This design was run with modified .lib files in place of the original ASAP7 PDK's. Gate delays, capacitances and power were changed (see the excerpt below), so these are not the results of the original ASAP7. The PDK's .lef, .gds and wire RC files are unchanged.

<file path="src/rtl/scoreboard_pkg.sv">
`default_nettype none
// ============================================================================
// Module      : scoreboard_pkg
// Description : Shared constants and types for the register scoreboard.
//               REG_ID_WIDTH / CNT_WIDTH are the default geometry, PEND_MAX
//               is the largest per-register pending count.
// Revision    : 1.0 - initial release
// ============================================================================
package scoreboard_pkg;

    localparam int REG_ID_WIDTH = 5;
    localparam int CNT_WIDTH    = 2;

    typedef logic [REG_ID_WIDTH-1:0] reg_id_t;
    typedef logic [CNT_WIDTH-1:0]    pend_cnt_t;

    localparam pend_cnt_t PEND_MAX = '1;

endpackage : scoreboard_pkg
`default_nettype wire

</file>
<file path="src/rtl/scoreboard_entry.sv">
`default_nettype none
// ============================================================================
// Module      : scoreboard_entry
// Description : Pending-writeback counter for one architectural register.
//   clk, reset : clock, synchronous active-high reset
//   inc        : an accepted issue targets this register
//   dec        : writeback to this register this cycle
//   flush      : clear the count at the next edge
//   count      : current pending count
//   busy       : count != 0
//   underflow  : pulse, writeback arrived while count was 0
// Revision    : 1.0 - initial release
// ============================================================================
module scoreboard_entry #(
    parameter int CNT_WIDTH = scoreboard_pkg::CNT_WIDTH
) (
    input  logic                 clk,
    input  logic                 reset,
    input  logic                 inc,
    input  logic                 dec,
    input  logic                 flush,
    output logic [CNT_WIDTH-1:0] count,
    output logic                 busy,
    output logic                 underflow
);

    localparam logic [CNT_WIDTH-1:0] C_MAX = '1;

    logic [CNT_WIDTH-1:0] count_q;
    logic [CNT_WIDTH-1:0] count_d;

    // Simultaneous inc and dec cancel; the count never wraps in either
    // direction (issue is stalled at MAX, a stray dec at 0 is an error).
    always_comb begin
        count_d = count_q;
        if (flush) begin
            count_d = '0;
        end else if (inc && !dec && (count_q != C_MAX)) begin
            count_d = count_q + 1'b1;
        end else if (dec && !inc && (count_q != '0)) begin
            count_d = count_q - 1'b1;
        end
    end

    always_ff @(posedge clk) begin
        if (reset) begin
            count_q <= '0;
        end else begin
            count_q <= count_d;
        end
    end

    assign count     = count_q;
    assign busy      = (count_q != '0);
    assign underflow = dec && !inc && !flush && (count_q == '0);

endmodule : scoreboard_entry
`default_nettype wire

</file>
<file path="src/rtl/reg_scoreboard.sv">
`default_nettype none
// ============================================================================
// Module      : reg_scoreboard
// Description : Per-register pending-writeback scoreboard with RAW and
//               saturation stall for an in-order pipeline.
//   clk, reset           : clock, synchronous active-high reset
//   issue_*              : decode-stage instruction presented this cycle
//   issue_stall          : presented instruction must not issue
//   wb_reg_write/wb_dest : registered WB-stage write
//   flush                : discard all in-flight state
//   busy_vec             : per-register pending != 0
//   inflight_total       : sum of all pending counts
//   underflow_err        : sticky, writeback to a register with count 0
// Revision    : 1.0 - initial release
// ============================================================================
module reg_scoreboard #(
    parameter int REG_ID_WIDTH = scoreboard_pkg::REG_ID_WIDTH,
    parameter int NUM_REGS     = 1 << REG_ID_WIDTH,
    parameter int CNT_WIDTH    = scoreboard_pkg::CNT_WIDTH
) (
    input  logic                              clk,
    input  logic                              reset,
    input  logic                              issue_valid,
    input  logic                              issue_reg_write,
    input  logic [REG_ID_WIDTH-1:0]           issue_dest,
    input  logic                              issue_uses_rs1,
    input  logic                              issue_uses_rs2,
    input  logic [REG_ID_WIDTH-1:0]           issue_rs1,
    input  logic [REG_ID_WIDTH-1:0]           issue_rs2,
    output logic                              issue_stall,
    input  logic                              wb_reg_write,
    input  logic [REG_ID_WIDTH-1:0]           wb_dest,
    input  logic                              flush,
    output logic [NUM_REGS-1:0]               busy_vec,
    output logic [REG_ID_WIDTH+CNT_WIDTH-1:0] inflight_total,
    output logic                              underflow_err
);

    import scoreboard_pkg::*;

    localparam int                   TW    = REG_ID_WIDTH + CNT_WIDTH;
    localparam logic [CNT_WIDTH-1:0] C_MAX = '1;

    logic [CNT_WIDTH-1:0] w_count [NUM_REGS];
    logic [NUM_REGS-1:0]  w_busy;
    logic [NUM_REGS-1:0]  w_uflow;

    logic w_accept;
    logic w_inc_any;
    logic w_dec_any;
    logic w_same;
    logic w_inc_eff;
    logic w_dec_eff;

    logic [TW-1:0] total_q;
    logic [TW-1:0] total_d;
    logic          uerr_q;
    logic          uerr_d;

    // Register 0 is hardwired and never tracked.
    assign w_count[0] = '0;
    assign w_busy[0]  = 1'b0;
    assign w_uflow[0] = 1'b0;

    // Stall looks only at registered counts, so a writeback cannot unblock
    // a dependent instruction until the following cycle.
    assign issue_stall = issue_valid &&
                         ((issue_uses_rs1 && w_busy[issue_rs1]) ||
                          (issue_uses_rs2 && w_busy[issue_rs2]) ||
                          (issue_reg_write && (w_count[issue_dest] == C_MAX)));

    assign w_accept = issue_valid && !issue_stall;

    generate
        for (genvar r = 1; r < NUM_REGS; r++) begin : g_entry
            localparam logic [REG_ID_WIDTH-1:0] C_ID = REG_ID_WIDTH'(r);

            scoreboard_entry #(
                .CNT_WIDTH (CNT_WIDTH)
            ) u_entry (
                .clk       (clk),
                .reset     (reset),
                .inc       (w_accept && issue_reg_write && (issue_dest == C_ID)),
                .dec       (wb_reg_write && (wb_dest == C_ID)),
                .flush     (flush),
                .count     (w_count[r]),
                .busy      (w_busy[r]),
                .underflow (w_uflow[r])
            );
        end
    endgenerate

    // The total must stay equal to the sum of counts: an inc and dec on the
    // same register cancel, and a dec only counts if the entry was nonzero.
    assign w_inc_any = w_accept && issue_reg_write && (issue_dest != '0);
    assign w_dec_any = wb_reg_write && (wb_dest != '0);
    assign w_same    = w_inc_any && w_dec_any && (issue_dest == wb_dest);
    assign w_inc_eff = w_inc_any && !w_same;
    assign w_dec_eff = w_dec_any && !w_same && (w_count[wb_dest] != '0);

    always_comb begin
        total_d = total_q;
        uerr_d  = uerr_q;
        if (flush) begin
            total_d = '0;
        end else begin
            total_d = total_q + TW'(w_inc_eff) - TW'(w_dec_eff);
        end
        // Entry pulses are already masked by flush; the flag itself survives it.
        if (|w_uflow) begin
            uerr_d = 1'b1;
        end
    end

    always_ff @(posedge clk) begin
        if (reset) begin
            total_q <= '0;
            uerr_q  <= 1'b0;
        end else begin
            total_q <= total_d;
            uerr_q  <= uerr_d;
        end
    end

    assign busy_vec       = w_busy;
    assign inflight_total = total_q;
    assign underflow_err  = uerr_q;

endmodule : reg_scoreboard
`default_nettype wire

</file>
<file path="config.mk">
export PLATFORM = asap7
export DESIGN_NAME = reg_scoreboard
export DESIGN_NICKNAME = d
export VERILOG_FILES = /design/src/rtl/scoreboard_pkg.sv /design/src/rtl/scoreboard_entry.sv /design/src/rtl/reg_scoreboard.sv
export SDC_FILE = /design/constraint.sdc
export NUM_CORES = 1
export LEC_CHECK = 0
export BUFFER_PORTS_ARGS = -buffer_cell BUFx4_ASAP7_75t_R
export CAP_MARGIN = 15
export CORE_MARGIN = 1.2
export CORE_UTILIZATION = 30
export CORNER = TC
export DETAILED_ROUTE_END_ITERATION = 8
export HOLD_SLACK_MARGIN = 6.0
export SYNTH_ARGS = -nofsm -noshare
export SYNTH_HDL_FRONTEND = slang
export SYNTH_SLANG_ARGS = --single-unit
export TC_NLDM_LIB_FILES = /design/modified/asap7sc7p5t_AO_RVT_TT_nldm_211120.lib /design/modified/asap7sc7p5t_INVBUF_RVT_TT_nldm_220122.lib /design/modified/asap7sc7p5t_OA_RVT_TT_nldm_211120.lib /design/modified/asap7sc7p5t_SIMPLE_RVT_TT_nldm_211120.lib /design/modified/asap7sc7p5t_SEQ_RVT_TT_nldm_220123.lib
</file>
<file path="constraint.sdc">
# times in ps, capacitances in fF
create_clock -name clk -period 1790 [get_ports clk]
set_input_delay 358 -clock clk [delete_from_list [all_inputs] [get_ports clk]]
set_output_delay 358 -clock clk [all_outputs]
set_load 2 [all_outputs]
</file>
<file path="asap7_excerpts/config.mk">
# From asap7/config.mk (excerpt)
# A value set with ?= is a default, which the design's own settings replace.
export DONT_USE_CELLS          = *x1p*_ASAP7* *xp*_ASAP7*
export DONT_USE_CELLS          += SDF* ICG*
export IO_PLACER_H             ?= M4
export IO_PLACER_V             ?= M5
export PLACE_DENSITY ?= 0.60
export MIN_ROUTING_LAYER       ?= M2
export MIN_CLK_ROUTING_LAYER   ?= M4
export MAX_ROUTING_LAYER       ?= M7
</file>
<file path="asap7_excerpts/tech.lef">
# From asap7/lef/asap7_tech_1x_201209.lef (excerpt)
LAYER M1
  TYPE ROUTING ;
  DIRECTION VERTICAL ;
  PITCH 0.036 ;
  WIDTH 0.018 ;
END M1
LAYER M2
  TYPE ROUTING ;
  DIRECTION HORIZONTAL ;
  WIDTH 0.018 ;
  PITCH 0.045 0.036 ;
END M2
LAYER M3
  TYPE ROUTING ;
  DIRECTION VERTICAL ;
  PITCH 0.036 ;
  WIDTH 0.018 ;
END M3
LAYER M4
  TYPE ROUTING ;
  DIRECTION HORIZONTAL ;
  PITCH 0.048 ;
  WIDTH 0.024 ;
END M4
LAYER M5
  TYPE ROUTING ;
  DIRECTION VERTICAL ;
  PITCH 0.048 ;
  WIDTH 0.024 ;
END M5
LAYER M6
  TYPE ROUTING ;
  DIRECTION HORIZONTAL ;
  PITCH 0.064 ;
  WIDTH 0.032 ;
END M6
LAYER M7
  TYPE ROUTING ;
  DIRECTION VERTICAL ;
  PITCH 0.064 ;
  WIDTH 0.032 ;
  TYPE ROUTING ;
  DIRECTION VERTICAL ;
END M7
# From asap7/lef/asap7sc7p5t_28_R_1x_220121a.lef (excerpt)
SITE asap7sc7p5t
  CLASS CORE ;
  SIZE 0.054 BY 0.270 ;
END asap7sc7p5t
</file>
<file path="asap7_excerpts/setRC.tcl">
# From asap7/setRC.tcl (excerpt)
# kohm/um and fF/um, for estimates until the routed wires are extracted.
set_layer_rc -layer M2 -resistance 4.62311E-02 -capacitance 1.84542E-01
set_layer_rc -layer M3 -resistance 3.63251E-02 -capacitance 1.53955E-01
set_layer_rc -layer M4 -resistance 2.03083E-02 -capacitance 1.89434E-01
set_layer_rc -layer M5 -resistance 1.93005E-02 -capacitance 1.71593E-01
set_layer_rc -layer M6 -resistance 1.18619E-02 -capacitance 1.76146E-01
set_layer_rc -layer M7 -resistance 1.25311E-02 -capacitance 1.47030E-01
set_wire_rc -signal -resistance 3.23151E-02 -capacitance 1.73323E-01
set_wire_rc -clock -resistance 5.13971E-02 -capacitance 1.44549E-01
</file>
<file path="asap7_excerpts/modified/cells.lib">
/* modified .lib: these are not the original PDK's values */
/* Excerpt of the modified library that the flow read. It holds, for a selection of cell families,
   the type with the most total area after synthesis. Some cells of the worst setup path after
   layout are included. Delay tables are given for some arcs of that path, cut to the rows and
   columns near its slews and loads. Of an arc's conditions, only those that set its delay on the
   path are kept. Further tables are examples, with their first few index points only. All files
   have the units and conditions of the first. Other cells, attributes and tables are omitted. */
/* /design/modified/asap7sc7p5t_AO_RVT_TT_nldm_211120.lib (modified) */
library (asap7sc7p5t_AO_RVT_TT_nldm_211120) {
  delay_model : table_lookup;
  capacitive_load_unit (1,ff);
  leakage_power_unit : "1pW";
  time_unit : "1ps";
  voltage_unit : "1V";
  nom_voltage : 0.7;
  lu_table_template (delay_template_7x7_x1) {
    variable_1 : input_net_transition;
    variable_2 : total_output_net_capacitance;
  }
  cell (AO21x1_ASAP7_75t_R) {
    area : 0.08748;
    leakage_power () {
      value : 80.0798;
    }
    pin (Y) {
      direction : output;
      function : "(A1 * A2) + (B)";
      max_capacitance : 46.08;
      timing () {
        related_pin : "A1";
        timing_sense : positive_unate;
        timing_type : combinational;
        cell_rise (delay_template_7x7_x1) {
          index_1 ("5, 10");
          index_2 ("0.72, 1.44");
          values ( \
            "22.3819, 26.7749", \
            "23.8691, 28.26" \
          );
        }
      }
    }
    pin (A1) {
      direction : input;
      capacitance : 0.556025;
    }
    pin (A2) {
      direction : input;
      capacitance : 0.57002;
    }
    pin (B) {
      direction : input;
      capacitance : 0.570737;
    }
  }
}
/* /design/modified/asap7sc7p5t_INVBUF_RVT_TT_nldm_220122.lib (modified) */
library (asap7sc7p5t_INVBUF_RVT_TT_nldm_211120) {
  lu_table_template (delay_template_7x7_x1) {
    variable_1 : input_net_transition;
    variable_2 : total_output_net_capacitance;
  }
  cell (BUFx2_ASAP7_75t_R) {
    area : 0.0729;
    leakage_power () {
      value : 137.79;
    }
    pin (Y) {
      direction : output;
      function : "A";
      max_capacitance : 92.16;
    }
    pin (A) {
      direction : input;
      capacitance : 0.619764;
    }
  }
  cell (BUFx4_ASAP7_75t_R) {
    area : 0.10206;
    pin (Y) {
      direction : output;
      function : "A";
      max_capacitance : 184.32;
      timing () {
        related_pin : "A";
        timing_sense : positive_unate;
        timing_type : combinational;
        cell_fall (delay_template_7x7_x1) {
          index_1 ("10, 20");
          index_2 ("2.88, 5.76");
          values ( \
            "31.7993, 35.932", \
            "35.8787, 40.0256" \
          );
        }
      }
    }
    pin (A) {
      direction : input;
      capacitance : 0.624951;
    }
  }
  cell (INVx1_ASAP7_75t_R) {
    area : 0.04374;
    leakage_power () {
      value : 26.091;
    }
    pin (Y) {
      direction : output;
      function : "!A";
      max_capacitance : 46.08;
      timing () {
        related_pin : "A";
        timing_sense : negative_unate;
        timing_type : combinational;
        cell_fall (delay_template_7x7_x1) {
          index_1 ("20, 40, 80, 160");
          index_2 ("5.76, 11.52");
          values ( \
            "29.3588, 49.1829", \
            "37.1519, 56.8743", \
            "49.971, 72.1184", \
            "67.552, 97.657" \
          );
        }
      }
    }
    pin (A) {
      direction : input;
      capacitance : 0.725316;
    }
  }
}
/* /design/modified/asap7sc7p5t_OA_RVT_TT_nldm_211120.lib (modified) */
library (asap7sc7p5t_OA_RVT_TT_nldm_211120) {
  lu_table_template (delay_template_7x7_x1) {
    variable_1 : input_net_transition;
    variable_2 : total_output_net_capacitance;
  }
  power_lut_template (power_template_7x7_x1) {
    variable_1 : input_transition_time;
    variable_2 : total_output_net_capacitance;
  }
  cell (OA211x2_ASAP7_75t_R) {
    area : 0.11664;
    leakage_power () {
      value : 90.3142;
    }
    pin (Y) {
      direction : output;
      function : "(A1 * B * C) + (A2 * B * C)";
      max_capacitance : 92.16;
      timing () {
        related_pin : "C";
        timing_sense : positive_unate;
        timing_type : combinational;
        when : "(A1 * A2 * B)";
        cell_fall (delay_template_7x7_x1) {
          index_1 ("10, 20, 40, 80, 160");
          index_2 ("1.44, 2.88");
          values ( \
            "60.2907, 66.6532", \
            "65.6822, 72.0378", \
            "77.6474, 83.9937", \
            "99.9824, 106.432", \
            "134.938, 142.109" \
          );
        }
      }
      internal_power () {
        related_pin : "C";
        when : "(!A1 * A2 * B)";
        rise_power (power_template_7x7_x1) {
          index_1 ("5, 10, 20");
          index_2 ("1.44, 2.88");
          values ( \
            "0.164206, 0.1696", \
            "0.162486, 0.168001", \
            "0.161261, 0.166353" \
          );
        }
      }
    }
    pin (A1) {
      direction : input;
      capacitance : 0.453926;
    }
    pin (A2) {
      direction : input;
      capacitance : 0.480724;
    }
    pin (B) {
      direction : input;
      capacitance : 0.366245;
    }
    pin (C) {
      direction : input;
      capacitance : 0.376142;
    }
  }
}
/* /design/modified/asap7sc7p5t_SIMPLE_RVT_TT_nldm_211120.lib (modified) */
library (asap7sc7p5t_SIMPLE_RVT_TT_nldm_211120) {
  lu_table_template (delay_template_7x7_x1) {
    variable_1 : input_net_transition;
    variable_2 : total_output_net_capacitance;
  }
  power_lut_template (power_template_7x7_x1) {
    variable_1 : input_transition_time;
    variable_2 : total_output_net_capacitance;
  }
  cell (AND2x2_ASAP7_75t_R) {
    area : 0.08748;
    leakage_power () {
      value : 98.8588;
    }
    pin (Y) {
      direction : output;
      function : "(A * B)";
      max_capacitance : 92.16;
      timing () {
        related_pin : "B";
        timing_sense : positive_unate;
        timing_type : combinational;
        cell_fall (delay_template_7x7_x1) {
          index_1 ("40, 80, 160");
          index_2 ("1.44, 2.88, 5.76");
          values ( \
            "31.4493, 34.7119, 40.111", \
            "40.7302, 44.2061, 49.9169", \
            "53.7587, 57.6448, 63.7753" \
          );
        }
      }
    }
    pin (A) {
      direction : input;
      capacitance : 0.468826;
    }
    pin (B) {
      direction : input;
      capacitance : 0.510532;
    }
  }
  cell (FAx1_ASAP7_75t_R) {
    area : 0.20412;
    leakage_power () {
      value : 163.386;
    }
    pin (CON) {
      direction : output;
      function : "(!A * !B) + (!A * !CI) + (!B * !CI)";
      max_capacitance : 46.08;
      timing () {
        related_pin : "A";
        timing_sense : negative_unate;
        timing_type : combinational;
        cell_rise (delay_template_7x7_x1) {
          index_1 ("5, 10");
          index_2 ("0.72, 1.44, 2.88");
          values ( \
            "18.6521, 24.1236, 35.0069", \
            "20.2058, 25.7295, 36.5994" \
          );
        }
      }
    }
    pin (SN) {
      direction : output;
      function : "(A * B * !CI) + (A * !B * CI) + (!A * B * CI) + (!A * !B * !CI)";
      max_capacitance : 46.08;
    }
    pin (A) {
      direction : input;
      capacitance : 1.47984;
    }
    pin (B) {
      direction : input;
      capacitance : 1.61734;
    }
    pin (CI) {
      direction : input;
      capacitance : 1.21051;
    }
  }
  cell (NAND2x1_ASAP7_75t_R) {
    area : 0.08748;
    leakage_power () {
      value : 45.6178;
    }
    pin (Y) {
      direction : output;
      function : "(!A) + (!B)";
      max_capacitance : 46.08;
      timing () {
        related_pin : "A";
        timing_sense : negative_unate;
        timing_type : combinational;
        cell_fall (delay_template_7x7_x1) {
          index_1 ("20, 40");
          index_2 ("2.88, 5.76, 11.52");
          values ( \
            "19.6982, 28.9687, 47.4052", \
            "24.088, 34.3587, 52.9654" \
          );
        }
      }
      internal_power () {
        related_pin : "B";
        rise_power (power_template_7x7_x1) {
          index_1 ("5, 10");
          index_2 ("0.72, 1.44, 2.88");
          values ( \
            "0.197773, 0.20564, 0.212012", \
            "0.189992, 0.196156, 0.203286" \
          );
        }
      }
    }
    pin (A) {
      direction : input;
      capacitance : 0.861459;
    }
    pin (B) {
      direction : input;
      capacitance : 0.861588;
    }
  }
  cell (NOR2x1_ASAP7_75t_R) {
    area : 0.08748;
    leakage_power () {
      value : 82.8834;
    }
    pin (Y) {
      direction : output;
      function : "(!A * !B)";
      max_capacitance : 46.08;
      timing () {
        related_pin : "A";
        timing_sense : negative_unate;
        timing_type : combinational;
        cell_rise (delay_template_7x7_x1) {
          index_1 ("40, 80, 160");
          index_2 ("0.72, 1.44, 2.88");
          values ( \
            "18.2403, 22.4675, 29.8125", \
            "22.7269, 28.332, 37.5701", \
            "27.5518, 35.3531, 47.6565" \
          );
        }
      }
    }
    pin (A) {
      direction : input;
      capacitance : 0.911238;
    }
    pin (B) {
      direction : input;
      capacitance : 0.925634;
    }
  }
  cell (OR3x1_ASAP7_75t_R) {
    area : 0.08748;
    leakage_power () {
      value : 95.8229;
    }
    pin (Y) {
      direction : output;
      function : "(A) + (B) + (C)";
      max_capacitance : 46.08;
      timing () {
        related_pin : "B";
        timing_sense : positive_unate;
        timing_type : combinational;
        cell_fall (delay_template_7x7_x1) {
          index_1 ("10, 20, 40");
          index_2 ("0.72, 1.44");
          values ( \
            "36.5704, 41.1599", \
            "39.6366, 44.2281", \
            "45.3714, 50.0188" \
          );
        }
      }
    }
    pin (A) {
      direction : input;
      capacitance : 0.490952;
    }
    pin (B) {
      direction : input;
      capacitance : 0.459041;
    }
    pin (C) {
      direction : input;
      capacitance : 0.459279;
    }
  }
  cell (TIELOx1_ASAP7_75t_R) {
    area : 0.04374;
    leakage_power () {
      value : 0.92713;
    }
    pin (L) {
      direction : output;
      function : "0";
    }
  }
  cell (XNOR2x2_ASAP7_75t_R) {
    area : 0.16038;
    leakage_power () {
      value : 217.614;
    }
    pin (Y) {
      direction : output;
      function : "(A * B) + (!A * !B)";
      max_capacitance : 92.16;
      timing () {
        related_pin : "A";
        timing_sense : positive_unate;
        timing_type : combinational;
        when : "B";
        cell_rise (delay_template_7x7_x1) {
          index_1 ("5, 10");
          index_2 ("1.44, 2.88");
          values ( \
            "34.1865, 39.956", \
            "35.989, 41.7577" \
          );
        }
      }
    }
    pin (A) {
      direction : input;
      capacitance : 0.826757;
    }
    pin (B) {
      direction : input;
      capacitance : 0.799296;
    }
  }
}
/* /design/modified/asap7sc7p5t_SEQ_RVT_TT_nldm_220123.lib (modified) */
library (asap7sc7p5t_SEQ_RVT_TT_nldm_220123) {
  lu_table_template (delay_template_7x7) {
    variable_1 : input_net_transition;
    variable_2 : total_output_net_capacitance;
  }
  power_lut_template (passive_power_template_7x1) {
    variable_1 : input_transition_time;
  }
  cell (DFFHQNx1_ASAP7_75t_R) {
    area : 0.2916;
    leakage_power () {
      value : 172.303;
    }
    pin (QN) {
      direction : output;
      function : "IQN";
      max_capacitance : 46.08;
      timing () {
        related_pin : "CLK";
        timing_sense : non_unate;
        timing_type : rising_edge;
        cell_rise (delay_template_7x7) {
          index_1 ("5, 10, 20");
          index_2 ("0.72, 1.44");
          values ( \
            "54.8562, 60.5574", \
            "56.8752, 62.5829", \
            "60.6874, 66.3968" \
          );
        }
      }
    }
    pin (CLK) {
      direction : input;
      capacitance : 0.455747;
      internal_power () {
        when : "(!D * !QN)";
        fall_power (passive_power_template_7x1) {
          index_1 ("5, 10, 20");
          values ( \
            "0.585314, 0.581813, 0.575796" \
          );
        }
      }
    }
    pin (D) {
      direction : input;
      capacitance : 0.536469;
    }
    ff (IQN,IQNN) {
      clocked_on : "CLK";
      next_state : "!D";
    }
  }
}
</file>
Results with the modified .lib:
==> Word level (Yosys, flattened, before mapping) <==
Cells that the tools add are included.
W data, S select, Z words.
{ "totals": {"inputBits": 28, "regBits": 70} }
{ "classes": {"n_addsub": 64, "eq_ne": 95, "n_bitwise": 2, "n_reduce_logical": 426, "order_cmp": 4, "mux": 72} }
{ "ops": {"columns": ["operator", "n"], "rows": [
  ["$logic_and A1 B1 Y1", 261],
  ["$eq A5 B5 Y1 const B", 32],
  ["$mux W2", 66],
  ["$reduce_bool A2 Y1", 63],
  ["$eq A5 B4 Y1 const B", 16],
  ["$logic_not A1 Y1", 65],
  ["$add A2 B1 Y2 const B", 31],
  ["$logic_not A2 Y1", 31],
  ["$ne A2 B2 Y1 const B", 31],
  ["$sub A2 B1 Y2 const B", 31],
  ["$eq A5 B3 Y1 const B", 8],
  ["$reduce_or A31 Y1", 1],
  ["$bmux W2 S5", 2],
  ["$eq A5 B2 Y1 const B", 4],
  ["$ge A6 B6 Y1 const B", 2],
  ["$lt A5 B6 Y1 const B", 2],
  ["$not A5 Y6", 2],
  ["$bmux W1 S5", 2],
  ["$eq A5 B1 Y1 const B", 2],
  ["$reduce_bool A5 Y1", 2],
  ["$add A7 B1 Y7", 1],
  ["$sub A7 B1 Y7", 1],
  ["$eq A5 B5 Y1", 1],
  ["$eq A2 B2 Y1 const B", 1],
  ["other kinds (3)", 5]
]} }

==> Longest topological paths before layout <==
{ "logic_depth": {"ltp_word": 18, "mapped_depth": 19} }

==> Cells and area by module <==
From an unflattened synthesis, not the netlist that was laid out.
{ "hier_totals": {"hier_cells": 1099, "area_unflattened_um2": 117.384} }
{ "modules_own_cells": {"columns": ["mod", "area_each_um2", "cells_each", "n_inst"], "rows": [
  ["scoreboard_entry", 2.260, 20, 31],
  ["reg_scoreboard", 47.327, 479, 1]
]} }

==> Worst setup path after synthesis <==
OpenSTA, ideal clock, no wires.
{ "synth_path": {"path_kind": "input -> output", "start": "input issue_dest[0]", "end": "output issue_stall", "setup_slack_ps": 737.9, "stages": 9, "required_ps": 1432.0, "arrival_ps": 694.1, "n_path_buf": 1, "cell_sequence": "BUFx6f NAND2x1 OA211x2 OA211x2 OR4x1 OA211x2 NOR2x1 NAND2x1 AND2x2"} }
{ "synth_via": {"elab_chain_len": 8} }
{ "synth_rtl": {"columns": ["item", "line", "text"], "rows": [
  ["from (decl)", "reg_scoreboard.sv:25", "input logic [REG_ID_WIDTH-1:0] issue_dest,"],
  ["$not A5 Y6 (implied by the code)", "reg_scoreboard.sv:70", "(issue_reg_write && (w_count[issue_dest] == C_MAX)));"],
  ["$bmux W2 S5", "reg_scoreboard.sv:70", null],
  ["$mux W2 (implied by the code) (2 in a row)", "reg_scoreboard.sv:70", null],
  ["$eq A2 B2 Y1", "reg_scoreboard.sv:70", null],
  ["$logic_and A1 B1 Y1", "reg_scoreboard.sv:70", null],
  ["$logic_or A1 B1 Y1", "reg_scoreboard.sv:69", "(issue_uses_rs2 && w_busy[issue_rs2]) ||"],
  ["$logic_and A1 B1 Y1", "reg_scoreboard.sv:67", "assign issue_stall = issue_valid &&"],
  ["to (decl)", "reg_scoreboard.sv:30", "output logic issue_stall,"]
]} }
Every way passes these cells. The select of a mux whose other input is x is not followed.

==> Worst setup path after layout <==
{ "layout_path": {"start": "input issue_dest[1]", "end": "output issue_stall"} }
Same word-level chain as after synthesis.

==> The excerpt's cells in the synthesized netlist <==
{ "synth_cells_by_type": {"columns": ["lib_cell", "n", "area_um2"], "rows": [
  ["DFFHQNx1", 70, 20.412],
  ["OA211x2", 62, 7.232],
  ["NAND2x1", 80, 6.998],
  ["AND2x2", 73, 6.386],
  ["BUFx2", 73, 5.322],
  ["XNOR2x2", 29, 4.651],
  ["AO21x1", 53, 4.636],
  ["INVx1", 96, 4.199],
  ["NOR2x1", 41, 3.587],
  ["OR3x1", 33, 2.887],
  ["FAx1", 1, 0.204],
  ["TIELOx1", 1, 0.044],
  ["types not in the excerpt (28)", 321, 35.663],
  ["total", 933, 102.220]
]} }

==> Slew, load and delay along the final worst setup path <==
With extracted wires. A load is pins plus wire; the timer also models wire resistance, so a delay can differ from the table's value at that load.
{ "layout_path_start": {"path_kind": "input -> output", "port_arrival_ps": 358.0} }
{ "layout_path_arcs": {"columns": ["lib_cell", "arc", "edges", "wire_delay_in_ps", "in_slew_ps", "fanout", "load_fF", "cell_delay_ps", "t_out_ps"], "rows": [
  ["BUFx4", "A->Y", "rise->rise", 0.1, 0.2, 23, 16.56, 39.4, 397.4],
  ["INVx1", "A->Y", "rise->fall", 3.1, 54.8, 16, 9.85, 55.7, 456.2],
  ["OA211x2", "C->Y", "fall->fall", 1.1, 83.4, 1, 0.56, 97.5, 554.7],
  ["OR3x1", "B->Y", "fall->fall", 0.0, 23.7, 1, 0.54, 39.5, 594.3],
  ["OA211x2", "C->Y", "fall->fall", 0.1, 14.5, 1, 0.73, 59.6, 654.0],
  ["OA211x2", "A1->Y", "fall->fall", 0.1, 20.2, 7, 5.45, 69.4, 723.4],
  ["NOR2x1", "A->Y", "fall->rise", 1.6, 47.0, 3, 2.10, 27.0, 752.0],
  ["NAND2x1", "A->Y", "rise->fall", 0.1, 30.6, 6, 5.43, 30.2, 782.4],
  ["AND2x2", "B->Y", "fall->fall", 1.2, 46.3, 1, 1.17, 32.3, 815.8],
  ["BUFx4", "A->Y", "fall->fall", 0.2, 10.4, 1, 2.29, 31.1, 847.0]
]} }
{ "layout_capture": {"arrival_ps": 847.3, "required_ps": 1432.0, "setup_slack_ps": 584.7} }

Results with the modified .lib:
==> flow_metrics.py <==
metrics = {
    "status": {
        "outcome": "completed",
    },
    "yosys": {
        "yosys_warnings": 1,
        "syn_avg_cell_area_um2": 0.110,
        "ys_types": 40,
        "syn-num-nets": 962,
        "synthFlopType": "DFFHQNx1",
        "ys_async_sr_fraction": 0,
        "synth-seq-cells": 70,
        "syn_area_um2": 102,
        "syn-instance-count": 933,
        "ys_seq_area_frac": 0.200,
    },
    "place": {
        "dp.cells": 1056,
        "dp_slack_ps": 592,
        "io_buffers": 67,
        "place_congestion": 0.629,
        "hpwl_um": 2240,
    },
    "route": {
        "m4_length_um": 365,
        "routed_via_density": 8.26,
        "m3_length_um": 1350,
        "wl_per_cell_um": 2.79,
        "drt_pre_antenna_iters": 4,
        "antenna_left": 0,
        "first_iter_violations": 220,
        "drt_wl_total_um": 2990,
        "drc": 0,
        "wl_m2_um": 1210,
        "via_count": 8850,
    },
    "critical_path": {
        "path_common_cell": "OA211x2",
        "cp.required_ps": 1432,
        "cp-end-kind": "primary output",
        "cp.arrival_ps": 847,
        "path_cells": "BUFx4 -> INVx1 -> OA211x2 -> OR3x1 -> OA211x2 -> OA211x2 -> NOR2x1 -> NAND2x1 -> AND2x2 -> BUFx4",
        "cp_slowest_cell": "OA211x2",
        "cp-start-kind": "input port",
        "critPathKind": "input port to primary output",
        "critPathMaxFanout": 23,
        "max_stage_delay_ps": 97,
    },
    "die": {
        "initial_core_util": 0.307,
        "die_area_um2": 435,
        "die_h_um": 20.9,
        "pin_count": 69,
        "die_w_um": 20.9,
        "core-area_um2": 333,
        "rows": 67,
    },
    "global_route": {
        "grt_pass1_wl_um": 4350,
        "grt_pass1_vias": 7403,
        "gr-total-overflow": 0,
        "grt_usage": 0.0806,
        "grt_max_degree": 66,
    },
    "cells_and_area": {
        "fin_cells": 1072,
        "finalNetCount": 962,
        "area_growth_pct": 6.46,
        "final_layout_size_suffix_gt1_frac": 0.396,
        "fin_util": 0.327,
        "antenna_cells": 0,
    },
    "cts": {
        "cts_buffer_depth": 2,
        "clk_pin_slew_ps": 27,
        "clkLatencyLatePin_ps": 78,
        "cts_tree": "built",
        "postCtsSetupBuffers": 0,
        "hold_buffers": 0,
        "ctsResizeCount": 0,
        "cts-root-buf": "BUFx4",
        "cts_buffers": 9,
        "clock-sinks": 70,
        "htree_num_levels": 3,
    },
    "power_and_ir_drop": {
        "peakVddDrop_mv": 0.390,
        "power.share.clock": 0.347,
        "swShare": 0.288,
        "p_int_w": 0.0000794,
        "power.density_mw_per_mm2": 1030,
        "combinationalPowerShare": 0.223,
        "leakage_nw": 80.4,
        "p_sw_w": 0.0000322,
        "seqPwrFrac": 0.430,
    },
    "sta": {
        "maxSlewHeadroom": 0.450,
        "finalSetupViolations": 0,
        "max_freq_ghz": 0.830,
        "finalSetupTns_ps": 0,
        "clock_skew_ps": 6.45,
        "holdWs_ps": 84.4,
        "finalCritPeriodShare": 0.673,
        "slew_violations": 0,
        "layout_setup_ws_ps": 585,
        "period_minus_slack_ps": 1205,
        "rsz0062_at_grt": "no",
        "final-hold-violation-count": 0,
        "tightest_slew_ps": 176,
    },
    "hold_path": {
        "hp-class": "register to register",
    },
    "flow_run": {
        "drv_cap": 0,
    },
}
==> cells in the mapped netlist (3+ instances only) <==
| cell type | n | area share |
|---|---|---|
| OR4x1 | 25 | 0.025 |
| OA33x2 | 4 | 0.0057 |
| OA211x2 | 62 | 0.071 |
| AND5x1 | 3 | 0.0034 |
| DFFHQNx1 | 70 | 0.20 |
| AO221x1 | 6 | 0.0086 |
| OR2x2 | 30 | 0.026 |
| AND3x1 | 71 | 0.061 |
| NAND3x1 | 8 | 0.013 |
| AO31x2 | 4 | 0.0091 |
| AOI21x1 | 14 | 0.016 |
| NAND2x1 | 80 | 0.068 |
| OR3x1 | 33 | 0.028 |
| OR5x1 | 23 | 0.026 |
| XNOR2x2 | 29 | 0.045 |
| AND2x2 | 73 | 0.062 |
| BUFx2 | 73 | 0.052 |
| AO32x1 | 6 | 0.0068 |
| AOI211x1 | 9 | 0.015 |
| AO21x1 | 53 | 0.045 |
| AND4x1 | 12 | 0.012 |
| BUFx3 | 4 | 0.0034 |
| OAI21x1 | 12 | 0.014 |
| BUFx6f | 3 | 0.0043 |
| XOR2x2 | 8 | 0.013 |
| OA31x2 | 3 | 0.0064 |
| INVx1 | 96 | 0.041 |
| OA21x2 | 64 | 0.064 |
| NOR2x1 | 41 | 0.035 |
==> power groups by stage <==
stage | Combinational [W] | Clock, W | Sequential (W)
global route | 0.0000258 | 0.0000409 | 0.0000480
detailed placement | 0.0000245 | 0 | 0.0000501
finish | 0.0000249 | 0.0000388 | 0.0000480
global placement | 0.0000245 | 0 | 0.0000501
CTS | 0.0000246 | 0.0000395 | 0.0000480
floorplan | 0.0000198 | 0 | 0.0000500
==> layout by cell type (no fill, tap or decap), types with 14 or more instances in the layout <==
cell type   n
INVx1      96
OR3x1      33
AO21x1     53
OR5x1      23
OA211x2    62
DFFHQNx1   70
OA21x2     64
AOI21x1    14
NOR2x1     41
XNOR2x2    29
OR4x1      25
AND3x1     71
AND2x2     73
NAND2x1    80
BUFx4      76
OR2x2      30
==> stage by stage <==
| step | power [W] | instance area (µm²) |
|---|---|---|
| finish | 0.000112 | 109 |
| global placement | 0.0000746 | 107 |
| floorplan | 0.0000698 | 102 |
| detailed placement | 0.0000746 | 107 |
| CTS | 0.000112 | 109 |
| global route | 0.000115 | 109 |
==> path summary, 6_finish.rpt <==
check | startpoint | endpoint | slack [ps] | cells past startpoint
setup / recovery | issue_dest[1] | issue_stall | 585 | 10
hold / removal | underflow_err$_SDFFE_PP0P_ | underflow_err$_SDFFE_PP0P_ | 84 | 2
setup reg to reg | g_entry[11].u_entry.count[0]$_SDFFE_PP0P_ | inflight_total[6]$_SDFF_PP0_ | 952 | 16
hold reg to reg | underflow_err$_SDFFE_PP0P_ | underflow_err$_SDFFE_PP0P_ | 84 | 2
==> sequential cells by signal, indices dropped and copies added, names as in the netlist <==
register and count:
underflow_err 1, inflight_total 7, g_entry.u_entry.count 62
==> per-layer routing <==
layer,share of wire,GRT usage
M2,0.40,0.201
M3,0.45,0.150
M4,0.12,0.0226
M5,0.022,0.0192
M6,0,0
M7,0,0
==> critical path: cells and delay by family <==
kind | cells | cell delay, ps
AO/OA/AOI/OAI | 3 | 227
buffers and inverters | 3 | 126
AND/OR/NAND/NOR | 4 | 129
==> layout make-up <==
class / count / area, µm²
multi-input combinational: 684 / 71.3
clock buffer: 13 / 1.56
timing repair buffer: 69 / 7.01
clock inverter: 3 / 0.233
sequential: 70 / 20.4
fill: 1651 / 224
inverter: 98 / 4.32
tap: 134 / 3.91
tie: 1 / 0.0437
==> cell families after synthesis <==
| family | synth area share |
|---|---|
| and+or+nand+nor | 0.366 |
| AOI/OAI and AO/OA | 0.272 |
| buffers and inverters | 0.102 |
| DFF | 0.200 |
| xor gates and xnor gates | 0.0581 |
| adders and majority gates | 0.00200 |
| other | 0.000428 |
Power figures use the tool's default switching activity.
